**src/rtl/branch_resolve_queue_pkg.sv**
```systemverilog
// Shared definitions for the branch predictor and its resolve queue.
// Keeps the address index width and counter encoding in one place.
package branch_resolve_queue_pkg;

   localparam int BRQ_ADDR_WIDTH = 8;

   typedef enum logic [1:0] {
      STRONG_NO_JUMP = 2'b00,
      WEAK_NO_JUMP   = 2'b01,
      WEAK_JUMP      = 2'b10,
      STRONG_JUMP    = 2'b11
   } ctr_state_t;

endpackage

```
**src/rtl/branch_queue_fifo.sv**
```systemverilog
// Circular buffer of in-flight branches with clear and truncate.
// Pointers carry one extra bit so full and empty are distinguishable.
module branch_queue_fifo
   import branch_resolve_queue_pkg::*;
#(
   parameter int WIDTH     = BRQ_ADDR_WIDTH + 1,
   parameter int DEPTH_LOG = 2
) (
   input  logic                 clk,
   input  logic                 rst,
   input  logic                 clear,
   input  logic                 trunc,
   input  logic                 push,
   input  logic                 pop,
   input  logic [WIDTH-1:0]     push_data,
   output logic [WIDTH-1:0]     head,
   output logic                 full,
   output logic                 empty,
   output logic [DEPTH_LOG:0]   count
);

   localparam int DEPTH = 1 << DEPTH_LOG;
   localparam logic [DEPTH_LOG:0] PTR_ONE = 1;

   logic [WIDTH-1:0]   mem [DEPTH];
   logic [DEPTH_LOG:0] wptr;
   logic [DEPTH_LOG:0] rptr;

   assign count = wptr - rptr;
   assign empty = (wptr == rptr);
   assign full  = count[DEPTH_LOG];
   assign head  = mem[rptr[DEPTH_LOG-1:0]];

   // Pointer update: clear empties, trunc pops head and drops the rest.
   always_ff @(posedge clk) begin
      if (rst) begin
         wptr <= '0;
         rptr <= '0;
      end else if (clear) begin
         wptr <= '0;
         rptr <= '0;
      end else if (trunc) begin
         rptr <= rptr + PTR_ONE;
         wptr <= rptr + PTR_ONE;
      end else begin
         if (push) wptr <= wptr + PTR_ONE;
         if (pop)  rptr <= rptr + PTR_ONE;
      end
   end

   // Entry storage; contents need no reset.
   always_ff @(posedge clk) begin
      if (push) mem[wptr[DEPTH_LOG-1:0]] <= push_data;
   end

endmodule

```
**src/rtl/branch_resolve_queue.sv**
```systemverilog
// In-order queue of predicted branches awaiting resolution.
// Produces predictor training updates and mispredict flushes.
module branch_resolve_queue
   import branch_resolve_queue_pkg::*;
#(
   parameter int LOW_ADDR_WIDTH = BRQ_ADDR_WIDTH,
   parameter int DEPTH_LOG      = 2,
   parameter int CNT_WIDTH      = 16
) (
   input  logic                      clk,
   input  logic                      rst,
   input  logic                      push_valid,
   input  logic [LOW_ADDR_WIDTH-1:0] push_addr,
   input  logic                      push_pred,
   output logic                      push_ready,
   input  logic                      resolve_valid,
   input  logic                      resolve_taken,
   input  logic                      flush_in,
   output logic                      renew_valid,
   output logic [LOW_ADDR_WIDTH-1:0] renew_addr,
   output logic                      renew_result,
   output logic                      mispredict,
   output logic                      resolve_err,
   output logic [DEPTH_LOG:0]        occupancy,
   output logic [CNT_WIDTH-1:0]      mispredict_cnt
);

   localparam logic [CNT_WIDTH-1:0] CNT_ONE = 1;

   logic [LOW_ADDR_WIDTH:0] head;
   logic                    full;
   logic                    empty;
   logic                    resolve_fire;
   logic                    miss;
   logic                    push_fire;
   logic                    err;

   assign push_ready   = ~full;
   assign resolve_fire = resolve_valid & ~empty & ~flush_in;
   assign miss         = resolve_fire & (head[0] != resolve_taken);
   assign push_fire    = push_valid & ~full & ~flush_in & ~miss;
   assign err          = resolve_valid & empty & ~flush_in;

   branch_queue_fifo #(
      .WIDTH     (LOW_ADDR_WIDTH + 1),
      .DEPTH_LOG (DEPTH_LOG)
   ) u_fifo (
      .clk       (clk),
      .rst       (rst),
      .clear     (flush_in),
      .trunc     (miss),
      .push      (push_fire),
      .pop       (resolve_fire),
      .push_data ({push_addr, push_pred}),
      .head      (head),
      .full      (full),
      .empty     (empty),
      .count     (occupancy)
   );

   // Registered resolve outputs; addr/result hold between renews.
   always_ff @(posedge clk) begin
      if (rst) begin
         renew_valid  <= 1'b0;
         renew_addr   <= '0;
         renew_result <= 1'b0;
         mispredict   <= 1'b0;
         resolve_err  <= 1'b0;
      end else begin
         renew_valid <= resolve_fire;
         mispredict  <= miss;
         resolve_err <= err;
         if (resolve_fire) begin
            renew_addr   <= head[LOW_ADDR_WIDTH:1];
            renew_result <= resolve_taken;
         end
      end
   end

   // Saturating mispredict counter, survives pipeline flushes.
   always_ff @(posedge clk) begin
      if (rst) begin
         mispredict_cnt <= '0;
      end else if (miss && (mispredict_cnt != '1)) begin
         mispredict_cnt <= mispredict_cnt + CNT_ONE;
      end
   end

endmodule

```
**config.mk**
```make
export PLATFORM = asap7
export DESIGN_NAME = branch_resolve_queue
export DESIGN_NICKNAME = d
export VERILOG_FILES = /design/src/rtl/branch_resolve_queue_pkg.sv /design/src/rtl/branch_queue_fifo.sv /design/src/rtl/branch_resolve_queue.sv
export SDC_FILE = /design/constraint.sdc
export NUM_CORES = 1
export LEC_CHECK = 0
export BUFFER_PORTS_ARGS = -buffer_cell BUFx2_ASAP7_75t_R
export CAP_MARGIN = 20
export CORE_MARGIN = 1
export CORE_UTILIZATION = 60
export CORNER = TC
export CTS_CLUSTER_SIZE = 40
export DETAILED_ROUTE_END_ITERATION = 16
export GPL_TIMING_DRIVEN = 0
export PLACE_DENSITY = 0.86
export SLEW_MARGIN = 20
export SYNTH_ARGS = -nofsm -noshare
export SYNTH_HDL_FRONTEND = slang
export SYNTH_HIERARCHICAL = 1
export SYNTH_MINIMUM_KEEP_SIZE = 0
export SYNTH_SLANG_ARGS = --single-unit
```
**constraint.sdc**
```tcl
# times in ps, capacitances in fF
create_clock -name clk -period 767 [get_ports clk]
set_clock_uncertainty 15 [all_clocks]
set_input_delay 153.4 -clock clk [delete_from_list [all_inputs] [get_ports clk]]
set_output_delay 153.4 -clock clk [all_outputs]
set_load 1 [all_outputs]
```
=== Word level (Yosys, flattened, before mapping) ===
Memories as Yosys holds them, arrays and structs flattened. A register that Yosys moved wholly into a read port is not among the register bits.
Index checks and enable logic that the tools add are counted.

* Register bits after elaboration: 34
* Logic and storage cells: 40
* RAM bits: 36
* Input bits: 15
* Memories: 1
* Output and inout port bits: 32

{| class="wikitable"
|+ Memories
! name !! depth !! width !! rd ports !! clocked after Yosys merged registers in !! write ports !! RTL line !! RTL
|-
| u_fifo.mem || 4 || 9 || 1 || 1 || 1 || branch_queue_fifo.sv:25 || <nowiki>logic [WIDTH-1:0] mem [DEPTH];</nowiki>
|}

* Bitwise gates (word level): 12
* Reduce and logical (&&, ||, !) cells: 4
* $add $sub $neg: 4
* Equal/unequal tests: 3
* Multiplexer cells: 8

{| class="wikitable"
|+ Operator list
! operator !! count
|-
| $add 16x1->16 const B || 1
|-
| $ne 16x16->1 const B || 1
|-
| $mux 3 || 4
|-
| $and 1x1->1 || 8
|-
| $add 3x1->3 const B || 2
|-
| $mux 2 || 2
|-
| $not 1->1 || 4
|-
| $reduce_bool 2->1 || 2
|-
| $eq 3x3->1 || 1
|-
| $sub 3x3->3 || 1
|-
| $mux 1 || 2
|-
| $reduce_or 2->1 || 1
|-
| $logic_and 1x1->1 || 1
|-
| $ne 1x1->1 || 1
|}

=== Longest topological paths before layout ===
Gate-level depths: netlist (run 1).

* Word-level depth: 9
* Mapped depth: 15
* Gate-level depth less buffers: 9

=== Modules after synthesis ===
The synthesis (run 1) kept the hierarchy.

{| class="wikitable"
|+ By module, submodules not included
! module !! area an instance (µm²) !! instances !! cells an instance
|-
| branch_queue_fifo || 32.338 || 1 || 259
|-
| branch_resolve_queue || 19.260 || 1 || 154
|}

=== Worst setup path after synthesis (run 1) ===
OpenSTA, ideal clock, no wires.

* Path kind: register to register
* Start point: reg (tool-made name)
* End point: reg u_fifo.wptr[1]
* Slack: 348.2 ps
* Stages on the path, launching flop included: 14
* Clock period less this slack: 418.8 ps
* Buffers on the path: 5
* Data arrival time: 383.2 ps
* Cell sequence: DFFHQNx1 -> BUFx3 -> BUFx3 -> OA211x2 -> AO21x1 -> XNOR2x1 -> OR4x1 -> BUFx2 -> AND4x1 -> BUFx4f -> INVx1 -> BUFx3 -> OR4x1 -> AND4x1

{| class="wikitable"
|+ RTL lines
! what !! RTL line !! RTL
|-
| to (signal assigned) || branch_queue_fifo.sv:44 || <nowiki>wptr <= rptr + PTR_ONE;</nowiki>
|-
| to (signal assigned) || branch_queue_fifo.sv:46 || <nowiki>if (push) wptr <= wptr + PTR_ONE;</nowiki>
|-
| to (decl) || branch_queue_fifo.sv:26 || <nowiki>logic [DEPTH_LOG:0] wptr;</nowiki>
|}

=== Final worst setup path (run 1) ===
* Start point: reg u_fifo.wptr[0]
* End point: out occupancy[2]

* Longest elaborated chain between the ends: 1

{| class="wikitable"
|+ Ends and longest elaborated chain
! what !! RTL line !! RTL
|-
| $sub 3x3->3 || branch_queue_fifo.sv:29 || <nowiki>assign count = wptr - rptr;</nowiki>
|-
| to (decl) || branch_resolve_queue.sv:24 || <nowiki>output logic [DEPTH_LOG:0] occupancy,</nowiki>
|}

Every way passes these cells.

==> results.ini, run 1 <==
[floorplanning]
dieArea_um2 = 127
fp.dieW_um = 11.3
rows = 34
fp.coreArea_um2 = 84.8
io_pins = 47
die_h_um = 11.3
start_util_pct = 60.9

[layout]
drive_above_1_share_pct = 39.2
fin_cells = 542
final_util_pct = 68.7
final_net_count = 486
syn2layout_area_growth_pct = 12.9
diodes = 0

[cts]
clock-root-buffer = BUFx2
cts.path.max_buffers = 2
clk_latency_ps = 64
cts_tree = built
cts_buffers = 9
clock-sinks = 72
postCtsSetupBuffers = 0
ctsHoldBuffers = 0
post_cts_resize_count = 0
clkSlewWorstSetupHoldPaths_ps = 38
h-tree-depth = 3

[sta]
max_freq_mhz = 2090
period_share_pct = 62.3
setup_violations = 0
hold_violations = 0
rsz0062_at_grt = false
setup_tns_ps = 0
fin_crit_ps = 478
worstMarginPinSlew_ps = 72.5
whs_ps = 51.0
layout_setup_ws_ps = 289
slew_headroom_pct = 77.3
maxSlewViolCount = 0

[worst_setup_path]
start_kind = flip-flop
rrSetupSlack_ps = 318
reg2reg_depth = 13
cp.arrival_ps = 310
endpoint_kind = primary output
r2r_end = u_fifo/wptr[1]
crit_required_ps = 599
crit_fanout = 10
critPathKind = flip-flop to primary output

[detailed_routing]
drtAntennaViolNets = 0
drt_iter0_drc = 94
routed_wl_um = 905
route.detailed.drc = 0
wl_per_cell_um = 1.67
vias = 3620
first_pass_iters = 4
via_per_inst = 6.68

[global_route]
track_usage_pct = 9.08
grt_max_degree = 13
grt_pass1_vias = 3394
gr-total-overflow = 0
grt_pass1_wl_um = 1480

[synth]
netlist_area_um2 = 51.6
synthCells = 413
ys_ff_latch = 72
ys.warnings.count = 33
synthDistinctLibCells = 35
ys_seq_area_share_pct = 40.7
synth.avg_cell_area_um2 = 0.125
syn-num-nets = 429

[flow_run]
drv_cap = 0

[placement]
dp.cells = 527
gp_congestion = 0.559
io_buffers = 46
pre_cts_ws_ps = 321
dp_hpwl_um = 678

[worst_hold_path]
whs_path_depth = 2
hold_start = u_fifo/mem[3][4]
hp-class = flip-flop to flip-flop
holdPathEnd = u_fifo/mem[3][4]

[power]
ir_drop_mv = 1.15
leakage_nw = 57.5
powerDensity_mw_per_mm2 = 4010

[outcome]
status = finished clean

kinds of logic after synthesis:
kind of cell / share of synthesized area [%]
fa+ha+maj: 0.396
compound gates: 20.3
xor+xnor: 3.48
buf+inv: 12.1
flops: 40.7
simple gates: 23.1
worst max path at each step:
stage | to | slack [ps] | cells after the start | startpoint
3_5_place_dp | u_fifo/mem[2][2] | 321 | 10 | resolve_taken
4_1_cts | occupancy[2] | 289 | 7 | u_fifo/wptr[0]
2_1_floorplan | u_fifo/wptr[1] | 348 | 13 | flip-flop
3_3_place_gp | u_fifo/mem[2][3] | 324 | 10 | resolve_taken
5_1_grt | occupancy[2] | 275 | 7 | u_fifo/wptr[0]
6_report | occupancy[2] | 289 | 7 | u_fifo/wptr[0]
where the power goes:
group          total (mW)  switching [mW]  internal (mW)
registers           0.131         0.00552          0.126
clock network      0.0623          0.0402         0.0221
logic              0.0403          0.0171         0.0232
layout make-up:
class,instances,area (µm²)
sequential,72,21.0
fill,449,26.5
tap,68,1.98
multi-input combinational,238,24.4
clock inverter,4,0.335
buffer,31,3.06
clock buffer,11,0.977
inverter,72,3.18
timing repair buffer,46,3.35
routing by layer:
layer  vias up  wire length [µm]  GRT usage (%)
M1        1478                 -              -
M2        1901               348           20.0
M3         211               448           19.1
M4          30                83           2.20
M5           0                25           2.85
M6           0                 0              0
M7           -                 0              0
metrics by stage:
| stage | area (µm²) | total power, mW |
|---|---|---|
| after global routing | 58.2 | 0.240 |
| after detailed placement | 56.9 | 0.176 |
| after floorplan | 51.6 | 0.170 |
| after CTS | 58.2 | 0.234 |
| final | 58.2 | 0.234 |
| after global placement | 56.9 | 0.176 |
layout by cell type (no fill, tap or decap), types with 2 or more instances in the layout:
master | netlist | final
BUFx2 | 18 | 73
DFFHQNx1 | 72 | 72
INVx1 | 70 | 70
OA21x2 | 30 | 30
AO21x1 | 27 | 27
NAND2x1 | 24 | 24
OR3x1 | 23 | 23
OA211x2 | 23 | 23
NOR2x1 | 16 | 16
OR4x1 | 15 | 15
AND4x1 | 12 | 12
OR2x2 | 12 | 12
OAI21x1 | 12 | 12
AND2x2 | 9 | 9
XNOR2x2 | 8 | 8
AND3x1 | 6 | 6
BUFx6f | 5 | 5
OR5x1 | 5 | 5
BUFx3 | 4 | 4
AND3x2 | 3 | 3
INVx3 | 0 | 3
BUFx4f | 2 | 3
XNOR2x1 | 2 | 2
AOI21x1 | 2 | 2
INVx2 | 2 | 2
critical path, stage by stage, from the launching register on:
cell	delay (ps)
DFFHQNx1	61
BUFx6f	24
BUFx2	34
NAND2x1	18
FAx1	28
XNOR2x2	43
BUFx2	19
BUFx2	18
cell usage after synthesis (all sizes together):
| cell | number | area share, % |
|---|---|---|
| OR2 | 13 | 2.3 |
| AO31 | 1 | 0.45 |
| OA21 | 30 | 5.9 |
| AND2 | 9 | 1.5 |
| XNOR2 | 10 | 3.2 |
| NOR2 | 16 | 2.7 |
| AO33 | 1 | 0.28 |
| INV | 72 | 6.2 |
| AO211 | 1 | 0.45 |
| OR4 | 16 | 3.2 |
| OR5 | 5 | 1.1 |
| XOR2 | 1 | 0.31 |
| OR3 | 23 | 3.9 |
| OAI21 | 12 | 2.7 |
| AND3 | 9 | 1.6 |
| AND4 | 12 | 2.4 |
| BUF | 31 | 5.9 |
| FA | 1 | 0.40 |
| OA211 | 23 | 5.2 |
| NAND2 | 24 | 4.1 |
| AOI21 | 2 | 0.45 |
| NOR3 | 1 | 0.31 |
| DFFHQN | 72 | 41 |
| AO21 | 28 | 4.8 |
state kept, by name (all words and copies together) (netlist names), named ones only:
signal	flops
u_fifo/wptr	3
renew_result	1
u_fifo/mem	36
resolve_err	1
mispredict	1
renew_addr	8
mispredict_cnt	16
renew_valid	1
u_fifo/rptr	3
No activity file was read; power rests on OpenSTA's default activity.
==> run 2: changes to the inputs <==
--- a/config.mk
+++ b/config.mk
@@ -5,15 +5,16 @@
 export SDC_FILE = /design/constraint.sdc
 export NUM_CORES = 1
 export LEC_CHECK = 0
+export ABC_AREA = 1
 export BUFFER_PORTS_ARGS = -buffer_cell BUFx2_ASAP7_75t_R
 export CAP_MARGIN = 20
 export CORE_MARGIN = 1
-export CORE_UTILIZATION = 60
+export CORE_UTILIZATION = 59
 export CORNER = TC
 export CTS_CLUSTER_SIZE = 40
 export DETAILED_ROUTE_END_ITERATION = 16
 export GPL_TIMING_DRIVEN = 0
-export PLACE_DENSITY = 0.86
+export PLACE_DENSITY = 0.85
 export SLEW_MARGIN = 20
 export SYNTH_ARGS = -nofsm -noshare
 export SYNTH_HDL_FRONTEND = slang
==> constraint.sdc (replaced) <==
# times in ps, capacitances in fF
create_clock -name clk -period 500 [get_ports clk]
set_clock_uncertainty 15 [all_clocks]
set_input_delay 100 -clock clk [delete_from_list [all_inputs] [get_ports clk]]
set_output_delay 100 -clock clk [all_outputs]
set_load 1 [all_outputs]
==> run 2 against run 1 <==
Final area up 7.4%. Routed wire length is 0.77% higher. Register-to-register slack got worse by 290 ps. Synthesized cell count increased by 5.3%. Hold slack worse by 15 ps. Highest routed layer unchanged. Sequential power up 65%. Clock power rose to 2.7 times the previous value.
==> results.ini, run 2 <==
[synth]
synth.avg_cell_area_um2 = 0.125  ; about the same
ys_ff_latch = 72  ; unchanged
yosysMostFrequentCell = DFFHQNx1  ; unchanged
synthDistinctLibCells = 33  ; was 35
synth_common_cells = DFFHQNx1 (72), AO21x1 (65), NAND2x1 (56)  ; was DFFHQNx1 (72), INVx1 (70), OA21x2 (30)
synth_comb_area_leader = compound AO/OA/AOI/OAI gates  ; was simple AND/OR/NAND/NOR gates
synthArstFlopShare_pct = 0  ; unchanged
ys_seq_area_share_pct = 38.6  ; was 40.7%
syn-num-nets = 451  ; was 429
synth_fa_ha_area_share_pct = 0.375  ; was 0.396%
synth_top_cell_area_share_pct = 38.6  ; was 40.7%
ys.warnings.count = 33  ; unchanged
synth-compound-area-share_pct = 25.3  ; was 20.3%
synth_area_leader_cell = DFFHQNx1  ; unchanged
synth-simple-area-share_pct = 22.9  ; was 23.1%
ys.flop_type = DFFHQNx1  ; unchanged
netlist_area_um2 = 54.4  ; was 51.6 µm²
synthCells = 435  ; was 413
ys_top_cells_by_area = DFFHQNx1 (39%), AO21x1 (10%), NAND2x1 (9.0%)  ; was DFFHQNx1 (41%), INVx1 (5.9%), OA21x2 (5.9%)
synth-xor-area-share_pct = 4.13  ; was 3.48%

[global_route]
m2_usage_pct = 18.3  ; was 20.0%
grt_pass1_wl_um = 1550  ; was 1480 µm
top_usage_layer = M3  ; was M2
gr-total-overflow = 0  ; unchanged
track_usage_pct = 8.68  ; was 9.08%
use_m4_pct = 2.16  ; was 2.20%
grt_max_degree = 15  ; was 13
grtUsagem3_pct = 18.8  ; was 19.1%
grt_pass1_vias = 3503  ; was 3394

[detailed_routing]
wl_per_cell_um = 1.61  ; was 1.67 µm
first_pass_iters = 3  ; was 4
drtAntennaViolNets = 0  ; unchanged
wl_m3_um = 465  ; was 448 µm
vias = 3575  ; was 3620
drt_iter0_drc = 63  ; was 94
wl_m4_um = 63  ; was 83 µm
drt-m2-wl_um = 353  ; was 348 µm
routed_wl_um = 912  ; was 905 µm
via_per_inst = 6.31  ; was 6.68
route.detailed.drc = 0  ; unchanged

[worst_setup_path]
reg2reg_depth = 14  ; was 13
rrSetupSlack_ps = 26  ; was 318 ps
crit_fanout = 10  ; unchanged
start_kind = flip-flop  ; unchanged
endpoint_kind = flip-flop  ; was primary output
cp.arrival_ps = 513  ; was 310 ps
critPathKind = flip-flop to flip-flop  ; was flip-flop to primary output
crit_path_end = u_fifo/mem[2][6]  ; was occupancy[2]
r2r_end = u_fifo/mem[2][6]  ; was u_fifo/wptr[1]
crit_required_ps = 538  ; was 599 ps

[sta]
hold_violations = 0  ; unchanged
worstMarginPinSlew_ps = 71.3  ; was 72.5 ps
setup_violations = 0  ; unchanged
fin_crit_ps = 474
period_share_pct = 94.8
rsz0062_at_grt = false  ; unchanged
setup_tns_ps = 0  ; unchanged
slew_headroom_pct = 77.7  ; was 77.3%
max_freq_mhz = 2110
maxSlewViolCount = 0  ; unchanged

[floorplanning]
io_pins = 47  ; unchanged
dieArea_um2 = 135  ; was 127 µm²
fp.coreArea_um2 = 90.3  ; was 84.8 µm²
die_h_um = 11.6  ; was 11.3 µm
start_util_pct = 60.2  ; was 60.9%
fp.dieW_um = 11.6  ; was 11.3 µm
rows = 35  ; was 34

[placement]
io_buffers = 46  ; unchanged
gp_congestion = 0.548  ; was 0.559
dp_hpwl_um = 697  ; was 678 µm

[power]
powerDensity_mw_per_mm2 = 7360  ; was 4010 mW/mm²
p_int_mw = 0.346  ; was 0.171 mW
leakage_nw = 60.1  ; was 57.5 nW
p_switching_mw = 0.114  ; was 0.0628 mW
clock_power_share_pct = 37.1  ; was 26.7%
seqPwrFrac_pct = 46.8  ; was 56.1%
ir_drop_mv = 2.47  ; was 1.15 mV
power.total_mw = 0.460  ; was 0.234 mW
comb_power_share_pct = 16.1  ; was 17.2%
swShare_pct = 24.7  ; was 26.9%

[cts]
h-tree-depth = 3  ; unchanged
clkSlewWorstSetupHoldPaths_ps = 43  ; was 38 ps
clock-root-buffer = BUFx2  ; unchanged
cts_tree = built  ; unchanged
cts_buffers = 9  ; unchanged
clk_latency_ps = 67  ; was 64 ps
clock-sinks = 72  ; unchanged
cts.path.max_buffers = 2  ; unchanged
ctsHoldBuffers = 0  ; unchanged

[layout]
drive_above_1_share_pct = 31.8  ; was 39.2%
mostFrequentLayoutCells = DFFHQNx1 (72), AO21x1 (65), BUFx2 (64)  ; was BUFx2 (73), DFFHQNx1 (72), INVx1 (70)
mostFrequentLayoutCell = DFFHQNx1  ; was BUFx2
diodes = 0  ; unchanged
largest_reg_flops = 36  ; unchanged
syn2layout_area_growth_pct = 15.0  ; was 12.9%
final_net_count = 508  ; was 486
n_fill_cell = 491  ; was 449

[worst_hold_path]
hp-class = input pin to flip-flop  ; was flip-flop to flip-flop

[flow_run]
drv_cap = 0  ; unchanged

[outcome]
status = finished clean  ; unchanged

-- run 2: changes by cell type in the layout (fill, tap and decap cells not counted), moves of 6 or more --
cell and delta:
XOR2x2 +8, OA211x2 -22, OR2x2 -11, NAND2x1 +32
AOI21x1 +20, BUFx2 -9, INVx1 -21, AND4x1 -12
AO21x1 +38, OR4x1 -14, OR3x1 -21, OA21x2 +10
NOR2x1 +35, AND2x2 -6
-- run 2: how the worst min path moves through the flow --
stage / startpoint / cells after the start / end / slack, ps
after floorplan: mispredict_cnt[15] / 1 / mispredict_cnt[15] / 42
after global placement: mispredict_cnt[15] / 1 / mispredict_cnt[15] / 44
after detailed placement: mispredict_cnt[15] / 1 / mispredict_cnt[15] / 44
after CTS: push_addr[6] / 2 / u_fifo/mem[3][7] / 35
after global routing: push_addr[6] / 2 / u_fifo/mem[3][7] / 30
final: push_addr[6] / 2 / u_fifo/mem[3][7] / 36
-- run 2: layout make-up --
| class | count | area [µm²] | area share [%] |
|---|---|---|---|
| inverter | 54 | 2.49 | 3.99 |
| tap | 70 | 2.04 | 3.26 |
| clock buffer | 13 | 2.41 | 3.85 |
| clock inverter | 3 | 0.335 | 0.536 |
| timing repair buffer | 46 | 3.35 | 5.36 |
| multi-input combinational | 288 | 28.7 | 45.9 |
| buffer | 21 | 2.23 | 3.57 |
| sequential | 72 | 21.0 | 33.6 |
-- run 2: power groups by stage --
stage                     Sequential [mW]  Combinational [mW]  Clock (mW)
after floorplan                     0.222              0.0635           0
after global placement              0.223              0.0726           0
after detailed placement            0.223              0.0734           0
after CTS                           0.216              0.0740       0.172
after global routing                0.217              0.0773       0.176
final                               0.216              0.0739       0.171
-- run 2: critical path, stage by stage, from the launching register on --
cell and delay, ps:
DFFHQNx1 56, BUFx2 33, INVx1 36, AO21x1 30, AO21x1 25, NAND2x1 15, XOR2x2 30, NAND2x2 26
AND4x2 54, INVx2 17, OR3x1 34, BUFx6f 25, BUFx6f 24, NAND2x1 12, OA21x2 23
-- run 2: cells by family after synthesis --
group | after synthesis
xor+xnor | 14
flops | 72
buf+inv | 75
simple gates | 134
fa+ha+maj | 1
compound gates | 139
-- run 2: per-layer routing --
layer | vias to the layer above | share of wire, %
M1 | 1503 | -
M2 | 1891 | 39
M3 | 145 | 51
M4 | 36 | 6.9
M5 | 0 | 3.3
M6 | 0 | 0
M7 | - | 0
-- run 2: stage by stage --
step / hold slack (ps) / util [%] / setup WS, ps / instance area (µm²) / instances
floorplan: 41.8 / - / 64.2 / 54.4 / 435
global route: 30.1 / 69.2 / 5.03 / 62.5 / 567
CTS: 34.7 / 69.2 / 16.3 / 62.5 / 567
global placement: 44.1 / 66.2 / 25.8 / 59.8 / 551
finish: 36.3 / 69.2 / 25.8 / 62.5 / 567
detailed placement: 44.3 / 66.2 / 26.3 / 59.8 / 551
-- run 2: what timing repair did --
action | 4_1_cts | 5_1_grt
endpoints found under the hold margin | 0 | 0
setup endpoints to repair | 0 | 1
gates resized for setup | 0 | 1
setup buffers | 0 | 0
==> run 3: changes to the inputs <==
--- a/config.mk
+++ b/config.mk
@@ -15,6 +15,7 @@
 export DETAILED_ROUTE_END_ITERATION = 16
 export GPL_TIMING_DRIVEN = 0
 export PLACE_DENSITY = 0.85
+export REMOVE_ABC_BUFFERS = 1
 export SLEW_MARGIN = 20
 export SYNTH_ARGS = -nofsm -noshare
 export SYNTH_HDL_FRONTEND = slang
==> constraint.sdc (replaced) <==
# times in ps, capacitances in fF
create_clock -name clk -period 460 [get_ports clk]
set_clock_uncertainty 15 [all_clocks]
set_input_delay 92 -clock clk [delete_from_list [all_inputs] [get_ports clk]]
set_output_delay 92 -clock clk [all_outputs]
set_load 1 [all_outputs]
==> run 3 against run 2 <==
Final cell count shrank 2.1%. Critical endpoint is now u_fifo/mem[2][1]. Power grew 0.75%. Die area is the same. Utilization shrank 1.5 points. Sequential power grew 8%. Routed wire length shrank 1.2%. Final area shrank 2.2%. Critical path depth shrank 2. Hold slack lost 11 ps. Non-clock buffer count shrank 12.
==> results.ini, run 3 (synthesis gave the netlist of run 2 again) <==
[worst_setup_path]
rrSetupSlack_ps = 11  ; was 26 ps
reg2reg_depth = 12  ; was 14
endpoint_kind = flip-flop  ; unchanged
cp_slowest_cell = DFFHQNx2  ; was DFFHQNx1
critPathKind = flip-flop to flip-flop  ; unchanged
crit_fanout = 14  ; was 10
start_kind = flip-flop  ; unchanged
crit_required_ps = 501  ; was 538 ps
r2r_end = u_fifo/mem[2][1]  ; was u_fifo/mem[2][6]
worst-path-buf-inv = 3  ; was 5
slowest_delay_ps = 85  ; was 56 ps
critical_path.cell_chain = INVx2 > AO21x1 > AO21x1 > NAND2x1 > XOR2x2 > NAND2x2 > AND4x2 > INVx2 > OR3x2 > BUFx6f > NAND2x1 > OA21x2  ; was BUFx2 > INVx1 > AO21x1 > AO21x1 > NAND2x1 > XOR2x2 > NAND2x2 > AND4x2 > INVx2 > OR3x1 > BUFx6f > BUFx6f > NAND2x1 > OA21x2
cp.arrival_ps = 491  ; was 513 ps
cp_top_family = simple AND/OR/NAND/NOR gates  ; unchanged

[layout]
mostFrequentLayoutCell = DFFHQNx1  ; unchanged
largest_reg_flops = 36  ; unchanged
multiInputGateArea_um2 = 28.7  ; about the same
final_net_count = 496  ; was 508
mostFrequentLayoutCells = DFFHQNx1 (70), AO21x1 (65), NAND2x1 (56)  ; was DFFHQNx1 (72), AO21x1 (65), BUFx2 (64)
syn2layout_area_growth_pct = 12.5  ; was 15.0%
drive_above_1_share_pct = 31.3  ; was 31.8%
diodes = 0  ; unchanged
finalInstanceArea_um2 = 61.2  ; was 62.5 µm²
n_fill_cell = 467  ; was 491
seqCellArea_um2 = 21.0  ; about the same

[global_route]
track_usage_pct = 8.47  ; was 8.68%
grt_max_degree = 20  ; was 15
grt_pass1_wl_um = 1510  ; was 1550 µm
use_m4_pct = 2.78  ; was 2.16%
m2_usage_pct = 17.6  ; was 18.3%
top_usage_layer = M3  ; unchanged
gr-total-overflow = 0  ; unchanged
grtUsagem3_pct = 18.5  ; was 18.8%
grt_pass1_vias = 3441  ; was 3503

[detailed_routing]
route.detailed.drc = 0  ; unchanged
first_pass_iters = 4  ; was 3
drtAntennaViolNets = 0  ; unchanged
vias = 3576  ; was 3575
via_per_inst = 6.44  ; was 6.31
wl_per_cell_um = 1.62  ; was 1.61 µm
routed_wl_um = 901  ; was 912 µm
drt_iter0_drc = 60  ; was 63

[floorplanning]
io_pins = 47  ; unchanged
die_h_um = 11.6  ; unchanged
dieArea_um2 = 135  ; unchanged
fp.dieW_um = 11.6  ; unchanged
fp.coreArea_um2 = 90.3  ; unchanged
rows = 35  ; unchanged
start_util_pct = 60.2  ; unchanged

[placement]
place_area_um2 = 57.6  ; was 59.8 µm²
gp_congestion = 0.512  ; was 0.548
dp_hpwl_um = 624  ; was 697 µm
io_buffers = 46  ; unchanged

[power]
swShare_pct = 27.4  ; was 24.7%
clock_power_share_pct = 32.6  ; was 37.1%
p_int_mw = 0.337  ; was 0.346 mW
ir_drop_mv = 2.66  ; was 2.47 mV
p_switching_mw = 0.127  ; was 0.114 mW
comb_power_share_pct = 16.9  ; was 16.1%
leakage_nw = 56.6  ; was 60.1 nW
powerDensity_mw_per_mm2 = 7580  ; was 7360 mW/mm²
seqPwrFrac_pct = 50.5  ; was 46.8%
power.total_mw = 0.464  ; was 0.460 mW

[cts]
clk_latency_ps = 69  ; was 67 ps
clock-root-buffer = BUFx2  ; unchanged
cts_buffers = 9  ; unchanged
cts.path.max_buffers = 2  ; unchanged
clock-sinks = 72  ; unchanged
h-tree-depth = 3  ; unchanged
clkSlewWorstSetupHoldPaths_ps = 47  ; was 43 ps
ctsHoldBuffers = 0  ; unchanged
cts_tree = built  ; unchanged

[worst_hold_path]
holdPathEnd = u_fifo/mem[3][7]  ; unchanged
whs_path_depth = 2  ; unchanged
hold_start = push_addr[6]  ; unchanged
hp-class = input pin to flip-flop  ; unchanged

[sta]
hold_violations = 0  ; unchanged
slew_headroom_pct = 53.5  ; was 77.7%
fin_crit_ps = 449  ; was 474 ps
period_share_pct = 97.7  ; was 94.8%
setup_violations = 0  ; unchanged
whs_ps = 25.0  ; was 36.3 ps
worstMarginPinSlew_ps = 149  ; was 71.3 ps
maxSlewViolCount = 0  ; unchanged
rsz0062_at_grt = false  ; unchanged
max_freq_mhz = 2230  ; was 2110 MHz

[outcome]
status = finished clean  ; unchanged

[flow_run]
drv_cap = 0  ; unchanged

## run 3: timing repair
item,CTS,global route
endpoints found under the setup margin,57,17
setup buffers,8,0
pin swaps,2,0
gates resized for setup,6,1
## run 3: worst max path at each step
stage	cells past startpoint	end	start
after floorplan	11	u_fifo/mem[0][0]	flip-flop
after detailed placement	11	u_fifo/mem[0][3]	flip-flop
final	12	u_fifo/mem[2][1]	flip-flop
after CTS	12	u_fifo/mem[2][1]	flip-flop
after global routing	12	u_fifo/mem[2][1]	flip-flop
after global placement	11	u_fifo/mem[0][3]	flip-flop
## run 3: area by class of cell
type | count | share of cell area, %
inverter | 54 | 4.12
sequential | 72 | 34.4
clock inverter | 5 | 1.69
tap | 70 | 3.34
clock buffer | 11 | 2.50
multi-input combinational | 288 | 46.9
timing repair buffer | 55 | 7.05
## run 3: layer usage
| layer | up-vias | wire length, µm |
|---|---|---|
| M7 | - | 0 |
| M6 | 0 | 0 |
| M5 | 0 | 25 |
| M4 | 32 | 67 |
| M3 | 148 | 474 |
| M2 | 1917 | 333 |
| M1 | 1479 | - |
## run 3: power groups by stage
stage | Sequential [mW] | Combinational (mW) | Clock (mW)
after floorplan | 0.242 | 0.0642 | 0
after global placement | 0.243 | 0.0744 | 0
after detailed placement | 0.243 | 0.0750 | 0
after CTS | 0.234 | 0.0779 | 0.153
after global routing | 0.236 | 0.0821 | 0.157
final | 0.234 | 0.0783 | 0.151
## run 3: per-stage QoR
step                util (%)  setup TNS [ps]  instances  setup slack, ps
detailed placement      63.7           -2454        530            -98.6
CTS                     67.6               0        554             5.89
finish                  67.7               0        555             10.6
global placement        63.7           -2350        530            -96.2
floorplan                  -            -594        414            -35.1
global route            67.7               0        555            0.539
